Note: the PDK is modified. The flow below ran on IHP SG13G2 with a modified .lib file, in which the cells' delays, pin capacitances and power were randomly rescaled. The results are therefore not those of the original IHP SG13G2. The other PDK files (.lef, .gds, wire RC) are unchanged.

<file path="src/rtl/gf2m8_pkg.sv">
// Shared GF(2^8) definitions: field width, reduction polynomial (0x11D),
// operation encodings and the field multiply/inverse helpers used by the
// arithmetic unit.
package gf2m8_pkg;

   localparam int unsigned GF_W = 8;
   // Low byte of x^8+x^4+x^3+x^2+1; the x^8 term is implied by the shift-out.
   localparam logic [GF_W-1:0] GF_POLY = 8'h1D;

   typedef enum logic [1:0] {
      OP_MUL = 2'b00,
      OP_INV = 2'b01,
      OP_DIV = 2'b10,
      OP_ADD = 2'b11
   } op_sel_e;

   // Shift-and-add multiply with reduction folded into each doubling step.
   function automatic logic [GF_W-1:0] gf_mul(input logic [GF_W-1:0] a,
                                               input logic [GF_W-1:0] b);
      logic [GF_W-1:0] acc;
      logic [GF_W-1:0] sh;
      acc = '0;
      sh  = a;
      for (int i = 0; i < int'(GF_W); i++) begin
         if (b[i]) acc = acc ^ sh;
         sh = sh[GF_W-1] ? ({sh[GF_W-2:0], 1'b0} ^ GF_POLY) : {sh[GF_W-2:0], 1'b0};
      end
      return acc;
   endfunction

   // x^254 = x^2 * x^4 * ... * x^128; zero maps to zero naturally.
   function automatic logic [GF_W-1:0] gf_inv(input logic [GF_W-1:0] a);
      logic [GF_W-1:0] acc;
      logic [GF_W-1:0] sq;
      acc = 8'h01;
      sq  = a;
      for (int i = 1; i < int'(GF_W); i++) begin
         sq  = gf_mul(sq, sq);
         acc = gf_mul(acc, sq);
      end
      return acc;
   endfunction

endpackage

</file>
<file path="src/rtl/gf2m8_icg_cell.sv">
// Integrated clock gate: negative-level enable latch followed by an AND.
// Only built when GF2M8_ICG_EN is defined; otherwise the unit needs no gate.
//   clk  in  free-running clock
//   ena  in  gate enable, captured while clk is low
//   rstn in  async active-low reset, clears the enable latch
//   gclk out gated clock (clk & latched ena)
`ifdef GF2M8_ICG_EN
module gf2m8_icg_cell (
   input  logic clk,
   input  logic ena,
   input  logic rstn,
   output logic gclk
);

   logic en_lat;

   // Transparent while clk is low so the enable is stable across the high phase.
   always_latch begin
      if (!rstn) begin
         en_lat = 1'b0;
      end else if (!clk) begin
         en_lat = ena;
      end
   end

   assign gclk = clk & en_lat;

endmodule
`endif

</file>
<file path="src/rtl/gf2m8_arith_unit.sv">
// Registered GF(2^8) arithmetic unit (poly 0x11D): MUL, INV, DIV, ADD with
// one-cycle latency and throughput of one operation per cycle.
//   clk     in   system clock
//   rstn    in   async active-low reset
//   op_ena  in   operation request
//   op_sel  in   [1:0] 00 MUL, 01 INV, 10 DIV, 11 ADD
//   op_x    in   [7:0] operand x
//   op_y    in   [7:0] operand y (unused for INV)
//   res_z   out  [7:0] registered result, holds between operations
//   res_vld out  one-cycle pulse per accepted operation
// Build option GF2M8_ICG_EN: result register clocked through gf2m8_icg_cell
// instead of a load-enabled flop on clk; cycle behaviour is identical.
module gf2m8_arith_unit
   import gf2m8_pkg::*;
(
   input  logic            clk,
   input  logic            rstn,
   input  logic            op_ena,
   input  logic [1:0]      op_sel,
   input  logic [GF_W-1:0] op_x,
   input  logic [GF_W-1:0] op_y,
   output logic [GF_W-1:0] res_z,
   output logic            res_vld
);

   logic [GF_W-1:0] result_c;

   // Combinational field datapath; DIV by zero falls out as zero since inv(0)=0.
   always_comb begin
      result_c = '0;
      case (op_sel_e'(op_sel))
         OP_MUL:  result_c = gf_mul(op_x, op_y);
         OP_INV:  result_c = gf_inv(op_x);
         OP_DIV:  result_c = gf_mul(op_x, gf_inv(op_y));
         OP_ADD:  result_c = op_x ^ op_y;
         default: result_c = '0;
      endcase
   end

   // Valid pulse on the free-running clock.
   always_ff @(posedge clk or negedge rstn) begin
      if (!rstn) begin
         res_vld <= 1'b0;
      end else begin
         res_vld <= op_ena;
      end
   end

`ifdef GF2M8_ICG_EN
   logic gclk;

   gf2m8_icg_cell u_icg (
      .clk  (clk),
      .ena  (op_ena),
      .rstn (rstn),
      .gclk (gclk)
   );

   // Result register only sees edges on accepted operations.
   always_ff @(posedge gclk or negedge rstn) begin
      if (!rstn) begin
         res_z <= '0;
      end else begin
         res_z <= result_c;
      end
   end
`else
   // Result register with load enable; idle cycles never sample op_sel.
   always_ff @(posedge clk or negedge rstn) begin
      if (!rstn) begin
         res_z <= '0;
      end else if (op_ena) begin
         res_z <= result_c;
      end
   end
`endif

endmodule

</file>
<file path="config.mk">
export PLATFORM = ihp-sg13g2
export DESIGN_NAME = gf2m8_arith_unit
export DESIGN_NICKNAME = d
export VERILOG_FILES = /design/src/rtl/gf2m8_pkg.sv /design/src/rtl/gf2m8_icg_cell.sv /design/src/rtl/gf2m8_arith_unit.sv
export SDC_FILE = /design/constraint.sdc
export NUM_CORES = 1
export LEC_CHECK = 0
export BUFFER_PORTS_ARGS = -buffer_cell sg13g2_buf_2
export CORE_MARGIN = 18
export CORE_UTILIZATION = 30
export DETAILED_ROUTE_END_ITERATION = 10
export LIB_FILES = /design/modified/sg13g2_stdcell_typ_1p20V_25C.lib
export MAX_ROUTING_LAYER = Metal4
export PLACE_DENSITY = 0.41
export SLEW_MARGIN = 40
export SYNTH_ARGS = -nofsm -noshare
export SYNTH_HDL_FRONTEND = slang
export SYNTH_SLANG_ARGS = --single-unit
</file>
<file path="constraint.sdc">
create_clock -name clk -period 9.51 [get_ports clk]
set_input_delay 1.902 -clock clk [delete_from_list [all_inputs] [get_ports clk]]
set_output_delay 1.902 -clock clk [all_outputs]
set_load 0.02 [all_outputs]
</file>
<file path="ihp-sg13g2_excerpts/config.mk">
# Some lines of ihp-sg13g2/config.mk
# A value set with ?= is a default, which the design's own settings replace.
export DONT_USE_CELLS += \
sg13g2_lgcp_1 \
sg13g2_sighold \
sg13g2_slgcp_1 \
sg13g2_dfrbp_2
export MIN_ROUTING_LAYER    ?= Metal2
export MAX_ROUTING_LAYER    ?= Metal5
</file>
<file path="ihp-sg13g2_excerpts/tech.lef">
# Some lines of ihp-sg13g2/lef/sg13g2_tech.lef
LAYER Metal2
  TYPE ROUTING ;
  DIRECTION VERTICAL ;
  PITCH 0.48 ;
  WIDTH 0.20 ;
END Metal2
LAYER Metal3
  TYPE ROUTING ;
  DIRECTION HORIZONTAL ;
  PITCH 0.42 ;
  WIDTH 0.20 ;
END Metal3
LAYER Metal4
  TYPE ROUTING ;
  DIRECTION VERTICAL ;
  PITCH 0.48 ;
  WIDTH 0.20 ;
END Metal4
LAYER Metal5
  TYPE ROUTING ;
  DIRECTION HORIZONTAL ;
  PITCH 0.42 ;
  WIDTH 0.20 ;
END Metal5
# Some lines of ihp-sg13g2/lef/sg13g2_stdcell.lef
SITE CoreSite
  CLASS CORE ;
  SIZE 0.48 BY 3.78 ;
END CoreSite
</file>
<file path="ihp-sg13g2_excerpts/setRC.tcl">
# Some lines of ihp-sg13g2/setRC.tcl
# Resistance in kohm and capacitance in pF, per um of wire. Final timing uses extracted values instead.
set_layer_rc -layer Metal2 -resistance 2.53519E-03 -capacitance 1.69121E-04
set_layer_rc -layer Metal3 -resistance 1.54329E-03 -capacitance 1.82832E-04
set_layer_rc -layer Metal4 -resistance 6.31424E-04 -capacitance 1.66454E-04
set_layer_rc -layer Metal5 -resistance 6.84051E-04 -capacitance 8.57431E-05
set_wire_rc -signal -resistance 2.07259E-03 -capacitance 1.73072E-04
set_wire_rc -clock -resistance 2.48603E-03 -capacitance 1.44812E-04
</file>
<file path="ihp-sg13g2_excerpts/modified/cells.lib">
/* modified .lib: these are not the original PDK's values */
/* Excerpt of the modified library that the flow read. It holds, for a selection of cell families,
   the type with the most total area after synthesis of run 1. Some cells of the worst setup path
   after layout of run 1 are included. Delay tables are given for some arcs of that path, cut to the
   rows and columns near its slews and loads. Of an arc's conditions, only those that set its delay
   on the path are kept. The other tables are samples, cut to their first index points. Everything
   else is left out. */
/* /design/modified/sg13g2_stdcell_typ_1p20V_25C.lib (modified) */
library (sg13g2_stdcell_typ_1p20V_25C) {
  delay_model : table_lookup;
  capacitive_load_unit (1,pf);
  leakage_power_unit : "1pW";
  time_unit : "1ns";
  voltage_unit : "1V";
  input_threshold_pct_fall : 50;
  input_threshold_pct_rise : 50;
  nom_voltage : 1.2;
  output_threshold_pct_fall : 50;
  output_threshold_pct_rise : 50;
  slew_lower_threshold_pct_fall : 20;
  slew_lower_threshold_pct_rise : 20;
  slew_upper_threshold_pct_fall : 80;
  slew_upper_threshold_pct_rise : 80;
  power_lut_template (POWER_7x7ds1) {
    variable_1 : input_transition_time;
    variable_2 : total_output_net_capacitance;
  }
  lu_table_template (TIMING_DELAY_7x7ds1) {
    variable_1 : input_net_transition;
    variable_2 : total_output_net_capacitance;
  }
  cell (sg13g2_a21oi_1) {
    area : 9.072;
    cell_leakage_power : 92.7264;
    pin (Y) {
      direction : "output";
      function : "!((A1*A2)+B1)";
      timing () {
        related_pin : "B1";
        timing_sense : negative_unate;
        timing_type : combinational;
        when : "(A1 * !A2)";
        cell_fall (TIMING_DELAY_7x7ds1) {
          index_1 ("0.0186, 0.0966");
          index_2 ("0.001, 0.0234");
          values ( \
            "0.012021, 0.0401507", \
            "0.0237862, 0.0650824" \
          );
        }
      }
    }
    pin (A1) {
      direction : "input";
      capacitance : 0.00313448;
    }
    pin (A2) {
      direction : "input";
      capacitance : 0.00317147;
    }
    pin (B1) {
      direction : "input";
      capacitance : 0.00299342;
    }
  }
  cell (sg13g2_and2_1) {
    area : 9.072;
    cell_leakage_power : 151.371;
    pin (X) {
      direction : "output";
      function : "(A*B)";
      timing () {
        related_pin : "A";
        timing_sense : positive_unate;
        timing_type : combinational;
        cell_rise (TIMING_DELAY_7x7ds1) {
          index_1 ("0.0186, 0.0966");
          index_2 ("0.001, 0.0234, 0.039");
          values ( \
            "0.0457453, 0.0932066, 0.123362", \
            "0.0679562, 0.116089, 0.146192" \
          );
        }
      }
    }
    pin (A) {
      direction : "input";
      capacitance : 0.00256799;
    }
    pin (B) {
      direction : "input";
      capacitance : 0.00256148;
    }
  }
  cell (sg13g2_buf_1) {
    area : 7.2576;
    cell_leakage_power : 98.1821;
    pin (X) {
      direction : "output";
      function : "A";
    }
    pin (A) {
      direction : "input";
      capacitance : 0.00242183;
    }
  }
  cell (sg13g2_buf_8) {
    area : 23.5872;
    pin (X) {
      direction : "output";
      function : "A";
      timing () {
        related_pin : "A";
        timing_sense : positive_unate;
        timing_type : combinational;
        cell_rise (TIMING_DELAY_7x7ds1) {
          index_1 ("0.0186, 0.0966");
          index_2 ("0.001, 0.1872, 0.312");
          values ( \
            "0.054753, 0.126137, 0.169126", \
            "0.0918049, 0.164341, 0.207185" \
          );
        }
      }
    }
    pin (A) {
      direction : "input";
      capacitance : 0.00916538;
    }
  }
  cell (sg13g2_dfrbpq_1) {
    area : 48.9888;
    cell_leakage_power : 290.994;
    pin (Q) {
      direction : "output";
      function : "IQ";
      timing () {
        related_pin : "CLK";
        timing_sense : non_unate;
        timing_type : rising_edge;
        cell_rise (TIMING_DELAY_7x7ds1) {
          index_1 ("0.0186, 0.0966, 0.174");
          index_2 ("0.001, 0.0234");
          values ( \
            "0.107855, 0.152874", \
            "0.133779, 0.179194", \
            "0.151491, 0.196822" \
          );
        }
      }
    }
    pin (CLK) {
      direction : "input";
      capacitance : 0.00221574;
    }
    pin (D) {
      direction : "input";
      capacitance : 0.0011357;
    }
    pin (RESET_B) {
      direction : "input";
      capacitance : 0.00406933;
    }
    ff (IQ,IQN) {
      clear : "RESET_B'";
      clocked_on : "CLK";
      next_state : "D";
    }
  }
  cell (sg13g2_inv_1) {
    area : 5.4432;
    cell_leakage_power : 60.4831;
    pin (Y) {
      direction : "output";
      function : "!(A)";
      timing () {
        related_pin : "A";
        timing_sense : negative_unate;
        timing_type : combinational;
        cell_rise (TIMING_DELAY_7x7ds1) {
          index_1 ("0.0186, 0.0966, 0.174");
          index_2 ("0.001, 0.0234, 0.039");
          values ( \
            "0.0106936, 0.0441464, 0.0666312", \
            "0.0207134, 0.0662371, 0.0896178", \
            "0.0257188, 0.0837356, 0.109843" \
          );
        }
      }
    }
    pin (A) {
      direction : "input";
      capacitance : 0.00249468;
    }
  }
  cell (sg13g2_mux2_1) {
    area : 18.144;
    cell_leakage_power : 194.608;
    pin (X) {
      direction : "output";
      function : "(!S*A0)+(S*A1)";
      timing () {
        related_pin : "S";
        timing_sense : negative_unate;
        timing_type : combinational;
        when : "(A0 * !A1)";
        cell_fall (TIMING_DELAY_7x7ds1) {
          index_1 ("0.0186, 0.0966, 0.174, 0.3294");
          index_2 ("0.001, 0.0234, 0.039");
          values ( \
            "0.133063, 0.196497, 0.231179", \
            "0.165112, 0.228477, 0.263276", \
            "0.185535, 0.248787, 0.283729", \
            "0.214831, 0.278172, 0.313019" \
          );
        }
      }
    }
    pin (A0) {
      direction : "input";
      capacitance : 0.00250249;
    }
    pin (A1) {
      direction : "input";
      capacitance : 0.00259615;
    }
    pin (S) {
      direction : "input";
      capacitance : 0.00454528;
    }
  }
  cell (sg13g2_nand2_1) {
    area : 7.2576;
    cell_leakage_power : 75.5584;
    pin (Y) {
      direction : "output";
      function : "!(A*B)";
      internal_power () {
        related_pin : "B";
        rise_power (POWER_7x7ds1) {
          index_1 ("0.0186, 0.0966");
          index_2 ("0.001, 0.0234");
          values ( \
            "0.00187979, 0.00202197", \
            "0.00173278, 0.00189078" \
          );
        }
      }
    }
    pin (A) {
      direction : "input";
      capacitance : 0.00279935;
    }
    pin (B) {
      direction : "input";
      capacitance : 0.00288878;
    }
  }
  cell (sg13g2_nand2_2) {
    area : 10.8864;
    pin (Y) {
      direction : "output";
      function : "!(A*B)";
      timing () {
        related_pin : "B";
        timing_sense : negative_unate;
        timing_type : combinational;
        cell_fall (TIMING_DELAY_7x7ds1) {
          index_1 ("0.0186, 0.0966");
          index_2 ("0.001, 0.0468");
          values ( \
            "0.0244841, 0.097225", \
            "0.0418695, 0.124212" \
          );
        }
      }
    }
    pin (A) {
      direction : "input";
      capacitance : 0.00542387;
    }
    pin (B) {
      direction : "input";
      capacitance : 0.00554174;
    }
  }
  cell (sg13g2_nor2_1) {
    area : 7.2576;
    cell_leakage_power : 71.3142;
    pin (Y) {
      direction : "output";
      function : "!(A+B)";
      internal_power () {
        related_pin : "B";
        rise_power (POWER_7x7ds1) {
          index_1 ("0.0186, 0.0966, 0.174");
          index_2 ("0.001, 0.0234");
          values ( \
            "0.00163174, 0.00193694", \
            "0.00157081, 0.00175191", \
            "0.00168337, 0.00173576" \
          );
        }
      }
    }
    pin (A) {
      direction : "input";
      capacitance : 0.00252376;
    }
    pin (B) {
      direction : "input";
      capacitance : 0.00242282;
    }
  }
  cell (sg13g2_nor4_2) {
    area : 21.7728;
    pin (Y) {
      direction : "output";
      function : "!(A+B+C+D)";
      timing () {
        related_pin : "B";
        timing_sense : negative_unate;
        timing_type : combinational;
        cell_rise (TIMING_DELAY_7x7ds1) {
          index_1 ("0.0186, 0.0966");
          index_2 ("0.001, 0.0468, 0.078");
          values ( \
            "0.0766094, 0.27447, 0.407321", \
            "0.0948758, 0.293694, 0.42681" \
          );
        }
      }
    }
    pin (A) {
      direction : "input";
      capacitance : 0.00477987;
    }
    pin (B) {
      direction : "input";
      capacitance : 0.00474524;
    }
    pin (C) {
      direction : "input";
      capacitance : 0.00470781;
    }
    pin (D) {
      direction : "input";
      capacitance : 0.0045932;
    }
  }
  cell (sg13g2_o21ai_1) {
    area : 9.072;
    cell_leakage_power : 98.7792;
    pin (Y) {
      direction : "output";
      function : "!((A1+A2)*B1)";
      timing () {
        related_pin : "A2";
        timing_sense : negative_unate;
        timing_type : combinational;
        cell_rise (TIMING_DELAY_7x7ds1) {
          index_1 ("0.0186, 0.0966");
          index_2 ("0.001, 0.0234");
          values ( \
            "0.043278, 0.160109", \
            "0.0650441, 0.186474" \
          );
        }
      }
    }
    pin (A1) {
      direction : "input";
      capacitance : 0.00269724;
    }
    pin (A2) {
      direction : "input";
      capacitance : 0.00267248;
    }
    pin (B1) {
      direction : "input";
      capacitance : 0.0025677;
    }
  }
  cell (sg13g2_or3_1) {
    area : 12.7008;
    cell_leakage_power : 110.95;
    pin (X) {
      direction : "output";
      function : "(A+B+C)";
      timing () {
        related_pin : "C";
        timing_sense : positive_unate;
        timing_type : combinational;
        cell_fall (TIMING_DELAY_7x7ds1) {
          index_1 ("0.0186, 0.0966, 0.174");
          index_2 ("0.001, 0.0234, 0.039");
          values ( \
            "0.0777216, 0.129278, 0.15578", \
            "0.0975004, 0.149506, 0.175799", \
            "0.113412, 0.16632, 0.192938" \
          );
        }
      }
    }
    pin (A) {
      direction : "input";
      capacitance : 0.00223104;
    }
    pin (B) {
      direction : "input";
      capacitance : 0.00217376;
    }
    pin (C) {
      direction : "input";
      capacitance : 0.00206665;
    }
  }
  cell (sg13g2_xnor2_1) {
    area : 14.5152;
    cell_leakage_power : 136.337;
    pin (Y) {
      direction : "output";
      function : "!(A^B)";
      internal_power () {
        related_pin : "B";
        rise_power (POWER_7x7ds1) {
          index_1 ("0.0186, 0.0966");
          index_2 ("0.001, 0.0234, 0.039");
          values ( \
            "0.00851149, 0.00847611, 0.00828301", \
            "0.00815069, 0.00831938, 0.00827839" \
          );
        }
      }
    }
    pin (A) {
      direction : "input";
      capacitance : 0.00477852;
    }
    pin (B) {
      direction : "input";
      capacitance : 0.00432506;
    }
  }
  cell (sg13g2_xor2_1) {
    area : 14.5152;
    pin (X) {
      direction : "output";
      function : "(A^B)";
      timing () {
        related_pin : "B";
        timing_sense : positive_unate;
        timing_type : combinational;
        when : "!A";
        cell_rise (TIMING_DELAY_7x7ds1) {
          index_1 ("0.0186, 0.0966");
          index_2 ("0.001, 0.0234, 0.039");
          values ( \
            "0.0733616, 0.19928, 0.286373", \
            "0.104052, 0.232099, 0.31993" \
          );
        }
      }
    }
    pin (A) {
      direction : "input";
      capacitance : 0.00488348;
    }
    pin (B) {
      direction : "input";
      capacitance : 0.00436527;
    }
  }
}
</file>
The following results are with the modified .lib, not the original.
# --- Cells and area after synthesis of run 1, for the excerpt's cell types ---
synth_cells_by_type:
  columns: ["cell_type", "count", "total_area_um2"]
  rows:
  - ["xnor2_1", 957, 13891.0]
  - ["nor2_1", 494, 3585.3]
  - ["xor2_1", 237, 3440.1]
  - ["nand2_1", 422, 3062.7]
  - ["o21ai_1", 263, 2385.9]
  - ["buf_1", 314, 2278.9]
  - ["a21oi_1", 216, 1959.6]
  - ["mux2_1", 67, 1215.6]
  - ["buf_8", 21, 495.3]
  - ["dfrbpq_1", 9, 440.9]
  - ["inv_1", 72, 391.9]
  - ["and2_1", 35, 317.5]
  - ["or3_1", 15, 190.5]
  - ["other types (22)", 805, 8651.0]
  - ["all cells", 3927, 42306.3]

# --- Cell delays on the worst setup path of the routed design of run 1 ---
# Loads are pin plus wire capacitance. Wire resistance can move a delay away from a plain table lookup.
layout_launch:
  path_type: "input to register"
  input_arrival_ns: 1.9020
layout_path_arcs:
  columns: ["cell_type", "arc", "edges", "wire_delay_in_ns", "input_slew_ns", "load_cap_pF", "cell_delay_ns"]
  rows:
  - ["buf_8", "A->X", "rise->rise", 0.0010, 0.0020, 0.0388, 0.0608]
  - ["xor2_1", "A->X", "rise->rise", 0.0017, 0.0304, 0.0218, 0.1972]
  - ["mux2_1", "S->X", "rise->fall", 0.0005, 0.1975, 0.0087, 0.2117]
  - ["nor4_2", "B->Y", "fall->rise", 0.0001, 0.0480, 0.0071, 0.1098]
  - ["xor2_1", "A->X", "rise->rise", 0.0001, 0.0877, 0.0208, 0.2178]
  - ["xnor2_1", "A->Y", "rise->rise", 0.0004, 0.1913, 0.0193, 0.2197]
  - ["buf_4", "A->X", "rise->rise", 0.0002, 0.1905, 0.0355, 0.1724]
  - ["a21oi_1", "B1->Y", "rise->fall", 0.0012, 0.0554, 0.0110, 0.0329]
  - ["or3_1", "C->X", "fall->fall", 0.0001, 0.0454, 0.0085, 0.1018]
  - ["a22oi_1", "B1->Y", "fall->rise", 0.0001, 0.0340, 0.0214, 0.0993]
  - ["nand2b_2", "A_N->Y", "rise->rise", 0.0006, 0.1132, 0.0134, 0.0962]
  - ["mux2_1", "S->X", "rise->fall", 0.0001, 0.0337, 0.0051, 0.1510]
  - ["(+39 left out)", null, null, null, null, null, null]
  - ["nand4_1", "A->Y", "rise->fall", 0.0000, 0.0412, 0.0077, 0.0867]
  - ["xnor2_1", "A->Y", "fall->rise", 0.0001, 0.0866, 0.0118, 0.1408]
  - ["xnor2_1", "A->Y", "rise->rise", 0.0003, 0.1247, 0.0063, 0.1255]
  - ["xnor2_1", "A->Y", "rise->rise", 0.0001, 0.0862, 0.0051, 0.1100]
  - ["buf_4", "A->X", "rise->rise", 0.0000, 0.0735, 0.0351, 0.1254]
  - ["nand2_2", "B->Y", "rise->fall", 0.0008, 0.0504, 0.0055, 0.0391]
  - ["xor2_1", "A->X", "fall->rise", 0.0000, 0.0344, 0.0062, 0.0938]
  - ["xnor2_1", "A->Y", "rise->rise", 0.0001, 0.0762, 0.0061, 0.1092]
  - ["xnor2_1", "B->Y", "rise->rise", 0.0001, 0.0810, 0.0050, 0.1040]
  - ["xor2_1", "B->X", "rise->rise", 0.0000, 0.0772, 0.0100, 0.1476]
  - ["a221oi_1", "B1->Y", "rise->fall", 0.0002, 0.1096, 0.0032, 0.0493]
  - ["o21ai_1", "A2->Y", "fall->rise", 0.0000, 0.0461, 0.0018, 0.0554]
layout_path_end:
  arrival_time_ns: 9.0693
  t_required_ns: 9.5450
  slack_ns: 0.4756

The following results are with the modified .lib, not the original.
==> impl_metrics.py, run 1 <==
metrics = {
    "yosys": {
        "synth-compound-area-share": 0.160,
        "synthTopCellsByCount": "xnor2_1 (957), nor2_1 (494), nand2_1 (422)",
        "ys_ff_latch": 9,
        "ys.flop_type": "dfrbpq_1",
        "synth-xor-area-share": 0.410,
        "avgSynthCellArea_um2": 10.8,
        "synth_area_leaders": "xnor2_1 (33%), nor2_1 (8.5%), xor2_1 (8.1%)",
        "ys_seq_area_frac": 0.0104,
        "syn_area_um2": 42300,
        "synthMuxAreaShare": 0.0323,
        "synth_cells": 3927,
        "synth_most_common_cell": "xnor2_1",
        "synth-simple-area-share": 0.267,
        "ys_types": 35,
        "yosysWarnings": 1,
        "yosys.area.top_type": "xnor2_1",
        "synth_top_area_frac": 0.328,
        "syn_nets": 3948,
        "synth_comb_area_leader": "XOR/XNOR gates",
    },
    "finish": {
        "area_delta_synth_final_pct": 5.78,
        "stdcell_area_um2": 44800,
        "drive_gt1_frac": 0.0506,
        "utilization": 0.319,
        "antenna_cells": 0,
        "nets": 4272,
    },
    "flow_run": {
        "cap_violations": 0,
    },
    "critical_path": {
        "cp_common_cell": "xnor2_1",
        "endpoint_kind": "flop",
        "crit_type": "input port to flop",
        "slowest_stage": "xor2_1",
        "critPathMaxStageDelay_ns": 0.22,
        "cp-start-kind": "input port",
        "cp_max_fo": 8,
        "worstPathRequired_ns": 9.54,
        "r2r_slack_ns": 9.18,
        "worstPathArrival_ns": 9.07,
    },
    "global_route": {
        "antenna_found_initial": 0,
        "grtUsageTotal": 0.128,
        "first_global_vias": 25700,
        "grt_pass1_wl_um": 186000,
        "grt_max_degree": 9,
        "grt-ovfl-total": 0,
    },
    "die": {
        "num_rows": 99,
        "fp.dieW_um": 412,
        "num_io_pins": 30,
        "nWellTaps": 0,
        "core_um2": 140000,
        "chipHeight_um": 412,
        "start_util": 0.302,
        "die_area_um2": 169000,
    },
    "route": {
        "vias": 26000,
        "wl_per_cell_um": 29.7,
        "drt_wl_total_um": 126000,
        "route.detailed.drc": 0,
        "first_pass_iters": 5,
        "drt_iter0_markers": 1510,
        "viasPerCell": 6.13,
        "ant_nets": 0,
    },
    "timing": {
        "slew_violations": 0,
        "finalCritPeriodShare": 0.950,
        "fmax_mhz": 111,
        "hold_viol": 0,
        "worst_pin_slew_ns": 0.553,
        "rsz0062_at_grt": "true",
        "drv_fanout": 0,
        "finalSetupViolCount": 0,
        "finalCriticalPeriod_ns": 9.03,
        "relSlewSlack": 0.780,
        "clock_skew_ns": 0,
    },
    "clocking": {
        "htreeDepth": 1,
        "hold_buffers": 0,
        "clk_latency_ns": 0.12,
        "cts_tree": "built",
        "clockRootBuffer": "buf_16",
        "path_clk_slew_ns": 0.02,
        "cts_sinks": 9,
        "cts_buffers": 3,
        "clock_path_buffers": 2,
    },
    "run_status": {
        "status": "finished, final reports clean",
    },
    "placed_design": {
        "dpl_cell_area_um2": 42800,
        "place.gp.congestion": 0.573,
        "port_buffers": 29,
        "hpwl_um": 105000,
    },
    "worst_hold_path": {
        "min_path_type": "flop to flop",
    },
}
-- timing repair --
action	CTS	global route
endpoints found under the setup margin	8	8
resized for setup	0	104
setup buffers	18	143
pin swaps	9	153
endpoints found under the hold margin	0	0
-- cells in the final DEF (no fill, tap or decap), drive strengths merged --
cell    Yosys  final
a22oi      98     98
a221oi     61     61
and4        5      5
nor2b      49     49
inv        72     72
nor4       13     13
and2       35     35
and3       18     18
mux4        4      4
buf       512    835
nand3     115    115
nand3b     19     19
nor2      498    498
a21o       37     37
nand2     422    422
nand2b     47     47
o21ai     263    263
a21oi     217    217
or2        20     20
nand4      22     22
mux2       67     67
nor3      112    112
or3        15     15
xor2      237    237
xnor2     957    957
dfrbpq      9      9
or4         3      3
-- through the flow --
stage	hold WS (ns)	std cells	setup slack [ns]	TNS [ns]
after floorplan	0.206	3927	0.976	0
after global placement	0.205	4089	-0.316	-2.29
after detailed placement	0.203	4089	-0.287	-2.13
after CTS	0.207	4111	0.00137	0
after global routing	0.219	4250	-0.0478	-0.242
final	0.201	4250	0.476	0
-- cell families after synthesis --
logic type | count (synthesis)
xor+xnor | 1194
buf+inv | 584
flops | 9
compound gates | 676
mux | 71
simple gates | 1393
-- worst max-delay path: cells and delay by family --
kind,cells,cell delay (ns)
buffers and inverters,12,1.35
AND/OR/NAND/NOR,9,0.65
AO/OA/AOI/OAI,8,0.49
XOR/XNOR,32,4.30
multiplexers,2,0.36
-- state kept, by name (all words and copies together) (netlist names) --
signal	count
res_vld	1
res_z	8
-- area by class of cell --
cell class                 instances  area [µm²]
sequential                         9         441
multi-input combinational       3334       36900
timing repair buffer             831        6890
fill                           10000       95500
clock buffer                       4         143
inverter                          72         394
-- path summary, 6_finish.rpt --
| check | from | to | depth (start not counted) |
|---|---|---|---|
| max in group asynchronous | rstn | res_z[3] | 2 |
| min reg2reg | res_z[3] | res_z[3] | 2 |
| min in group asynchronous | rstn | res_z[1] | 1 |
| max reg2reg | res_z[6] | res_z[6] | 2 |
| min | res_z[3] | res_z[3] | 2 |
| max | op_y[3] | res_z[1] | 63 |
-- layer usage --
layer,GRT usage,routed length [µm],up-vias
Metal1,-,-,13300
Metal2,0.232,66800,12200
Metal3,0.146,55100,568
Metal4,0.000344,4260,0
Metal5,-,0,-
Power of run 1 is left out: the tool's default activity adds up to more than one toggle a clock period on the data nets, which glitch-free logic cannot reach.
==> run 2: changes to the inputs <==
CORE_UTILIZATION = 40   (was 30)
PLACE_DENSITY = 0.52   (was 0.41)
The following results are with the modified .lib, not the original.
==> impl_metrics.py, run 2 (synthesized netlist as in run 1, its figures left out) <==
metrics = {
    "clocking": {
        "cts_tree": "built",
        "cts_buffers": 3,
        "clk_latency_ns": 0.12,
        "clockRootBuffer": "buf_16",
        "cts_sinks": 9,
        "htreeDepth": 1,
        "path_clk_slew_ns": 0.02,
        "clock_path_buffers": 2,
    },
    "route": {
        "viasPerCell": 6.19,
        "ant_nets": 0,
        "drt_wl_total_um": 117000,
        "vias": 26200,
        "drt_iter0_markers": 1545,
        "route.detailed.drc": 0,
        "first_pass_iters": 7,
        "wl_per_cell_um": 27.7,
    },
    "critical_path": {
        "cp-start-kind": "input port",
        "path_delay_family": "XOR/XNOR gates",
        "critPathMaxStageDelay_ns": 0.20,
        "endpoint_kind": "flop",
        "cp_common_cell": "xnor2_1",
        "worstPathArrival_ns": 9.14,
        "slowest_stage": "xor2_1",
        "crit_type": "input port to flop",
        "reg2reg_depth": 2,
        "crit_buf_inv": 12,
        "cp_max_fo": 7,
        "worstPathRequired_ns": 9.55,
        "crit_cells": 62,
    },
    "global_route": {
        "grtUsageTotal": 0.153,
        "grt-ovfl-total": 0,
        "grt_max_degree": 9,
        "antenna_found_initial": 0,
        "grt_pass1_wl_um": 175000,
        "first_global_vias": 25500,
    },
    "timing": {
        "finalCritPeriodShare": 0.958,
        "slew_violations": 0,
        "worst_pin_slew_ns": 0.528,
        "finalSetupViolCount": 0,
        "rsz0062_at_grt": "true",
        "hold_viol": 0,
        "drv_fanout": 0,
        "hold-worst-slack_ns": 0.196,
        "fmax_mhz": 110,
        "finalCriticalPeriod_ns": 9.11,
        "clock_skew_ns": 0,
        "relSlewSlack": 0.789,
    },
    "placed_design": {
        "place.gp.congestion": 0.619,
        "hpwl_um": 96400,
        "port_buffers": 29,
    },
    "worst_hold_path": {
        "worstHoldPathCells": 2,
        "min_path_type": "flop to flop",
    },
    "die": {
        "start_util": 0.405,
        "core_um2": 104000,
        "num_io_pins": 30,
        "chipHeight_um": 361,
        "nWellTaps": 0,
        "num_rows": 85,
        "fp.dieW_um": 361,
        "die_area_um2": 130000,
    },
    "finish": {
        "mostFrequentLayoutCell": "xnor2_1",
        "largest_reg_flops": 8,
        "nets": 4253,
        "top_regs": "res_z (8), res_vld (1)",
        "fill_cells": 7060,
        "drive_gt1_frac": 0.0487,
        "multi_input_area_um2": 36800,
        "final_cell_mix": "xnor2_1 (957), buf_1 (632), nor2_1 (492)",
        "regArea_um2": 441,
        "regMostFlops": "res_z",
        "utilization": 0.428,
        "area_delta_synth_final_pct": 5.54,
        "antenna_cells": 0,
    },
    "run_status": {
        "status": "finished, final reports clean",
    },
    "flow_run": {
        "cap_violations": 0,
    },
}
==> run 2: changes by cell type in the layout (fill, tap and decap cells not counted), sizes merged <==
cell / before / now
buf: 835 / 816
==> run 2: timing repair <==
action	in CTS	in global routing
gates cloned	0	0
endpoints found under the setup margin	8	8
pin swaps	10	160
hold buffers	0	0
setup buffers	15	151
resized for setup	1	104
==> run 2: tightest hold or removal path, cell delays in order, from the launching register on <==
cell,delay [ns]
dfrbpq_1,0.13
inv_1,0.02
a22oi_1,0.03
==> run 2: layer usage <==
layer	routed length [µm]	up-vias	track usage
Metal5	0	-	-
Metal4	4630	0	0.00180
Metal3	54600	673	0.189
Metal2	57900	12300	0.259
Metal1	-	13200	-
==> run 2: metrics by stage <==
stage / instance area [µm²] / worst slack, ns / TNS (ns) / cells
finish: 44700 / 0.404 / 0 / 4231
CTS: 42900 / 0.00410 / 0 / 4081
global route: 44700 / -0.142 / -0.537 / 4231
detailed placement: 42600 / -0.357 / -2.44 / 4062
floorplan: 42300 / 0.976 / 0 / 3927
global placement: 42600 / -0.272 / -1.80 / 4060
==> run 2: final timing paths <==
kind / from / to / slack (ns)
setup / recovery: op_y[2] / res_z[0] / 0.40
hold / removal: res_z[5] / res_z[5] / 0.20
setup reg to reg: res_z[6] / res_z[6] / 9.20
hold reg to reg: res_z[5] / res_z[5] / 0.20
max in group asynchronous: rstn / res_z[0] / 7.33
min in group asynchronous: rstn / res_vld / 1.92
==> run 2: layout make-up <==
| type | count | share of cell area |
|---|---|---|
| flip-flops and latches | 9 | 0.00987 |
| inverters | 72 | 0.00878 |
| repair buffers | 812 | 0.153 |
| clock buffers | 4 | 0.00321 |
| multi-input cells | 3334 | 0.825 |
Power of run 2 is left out for the same reason.
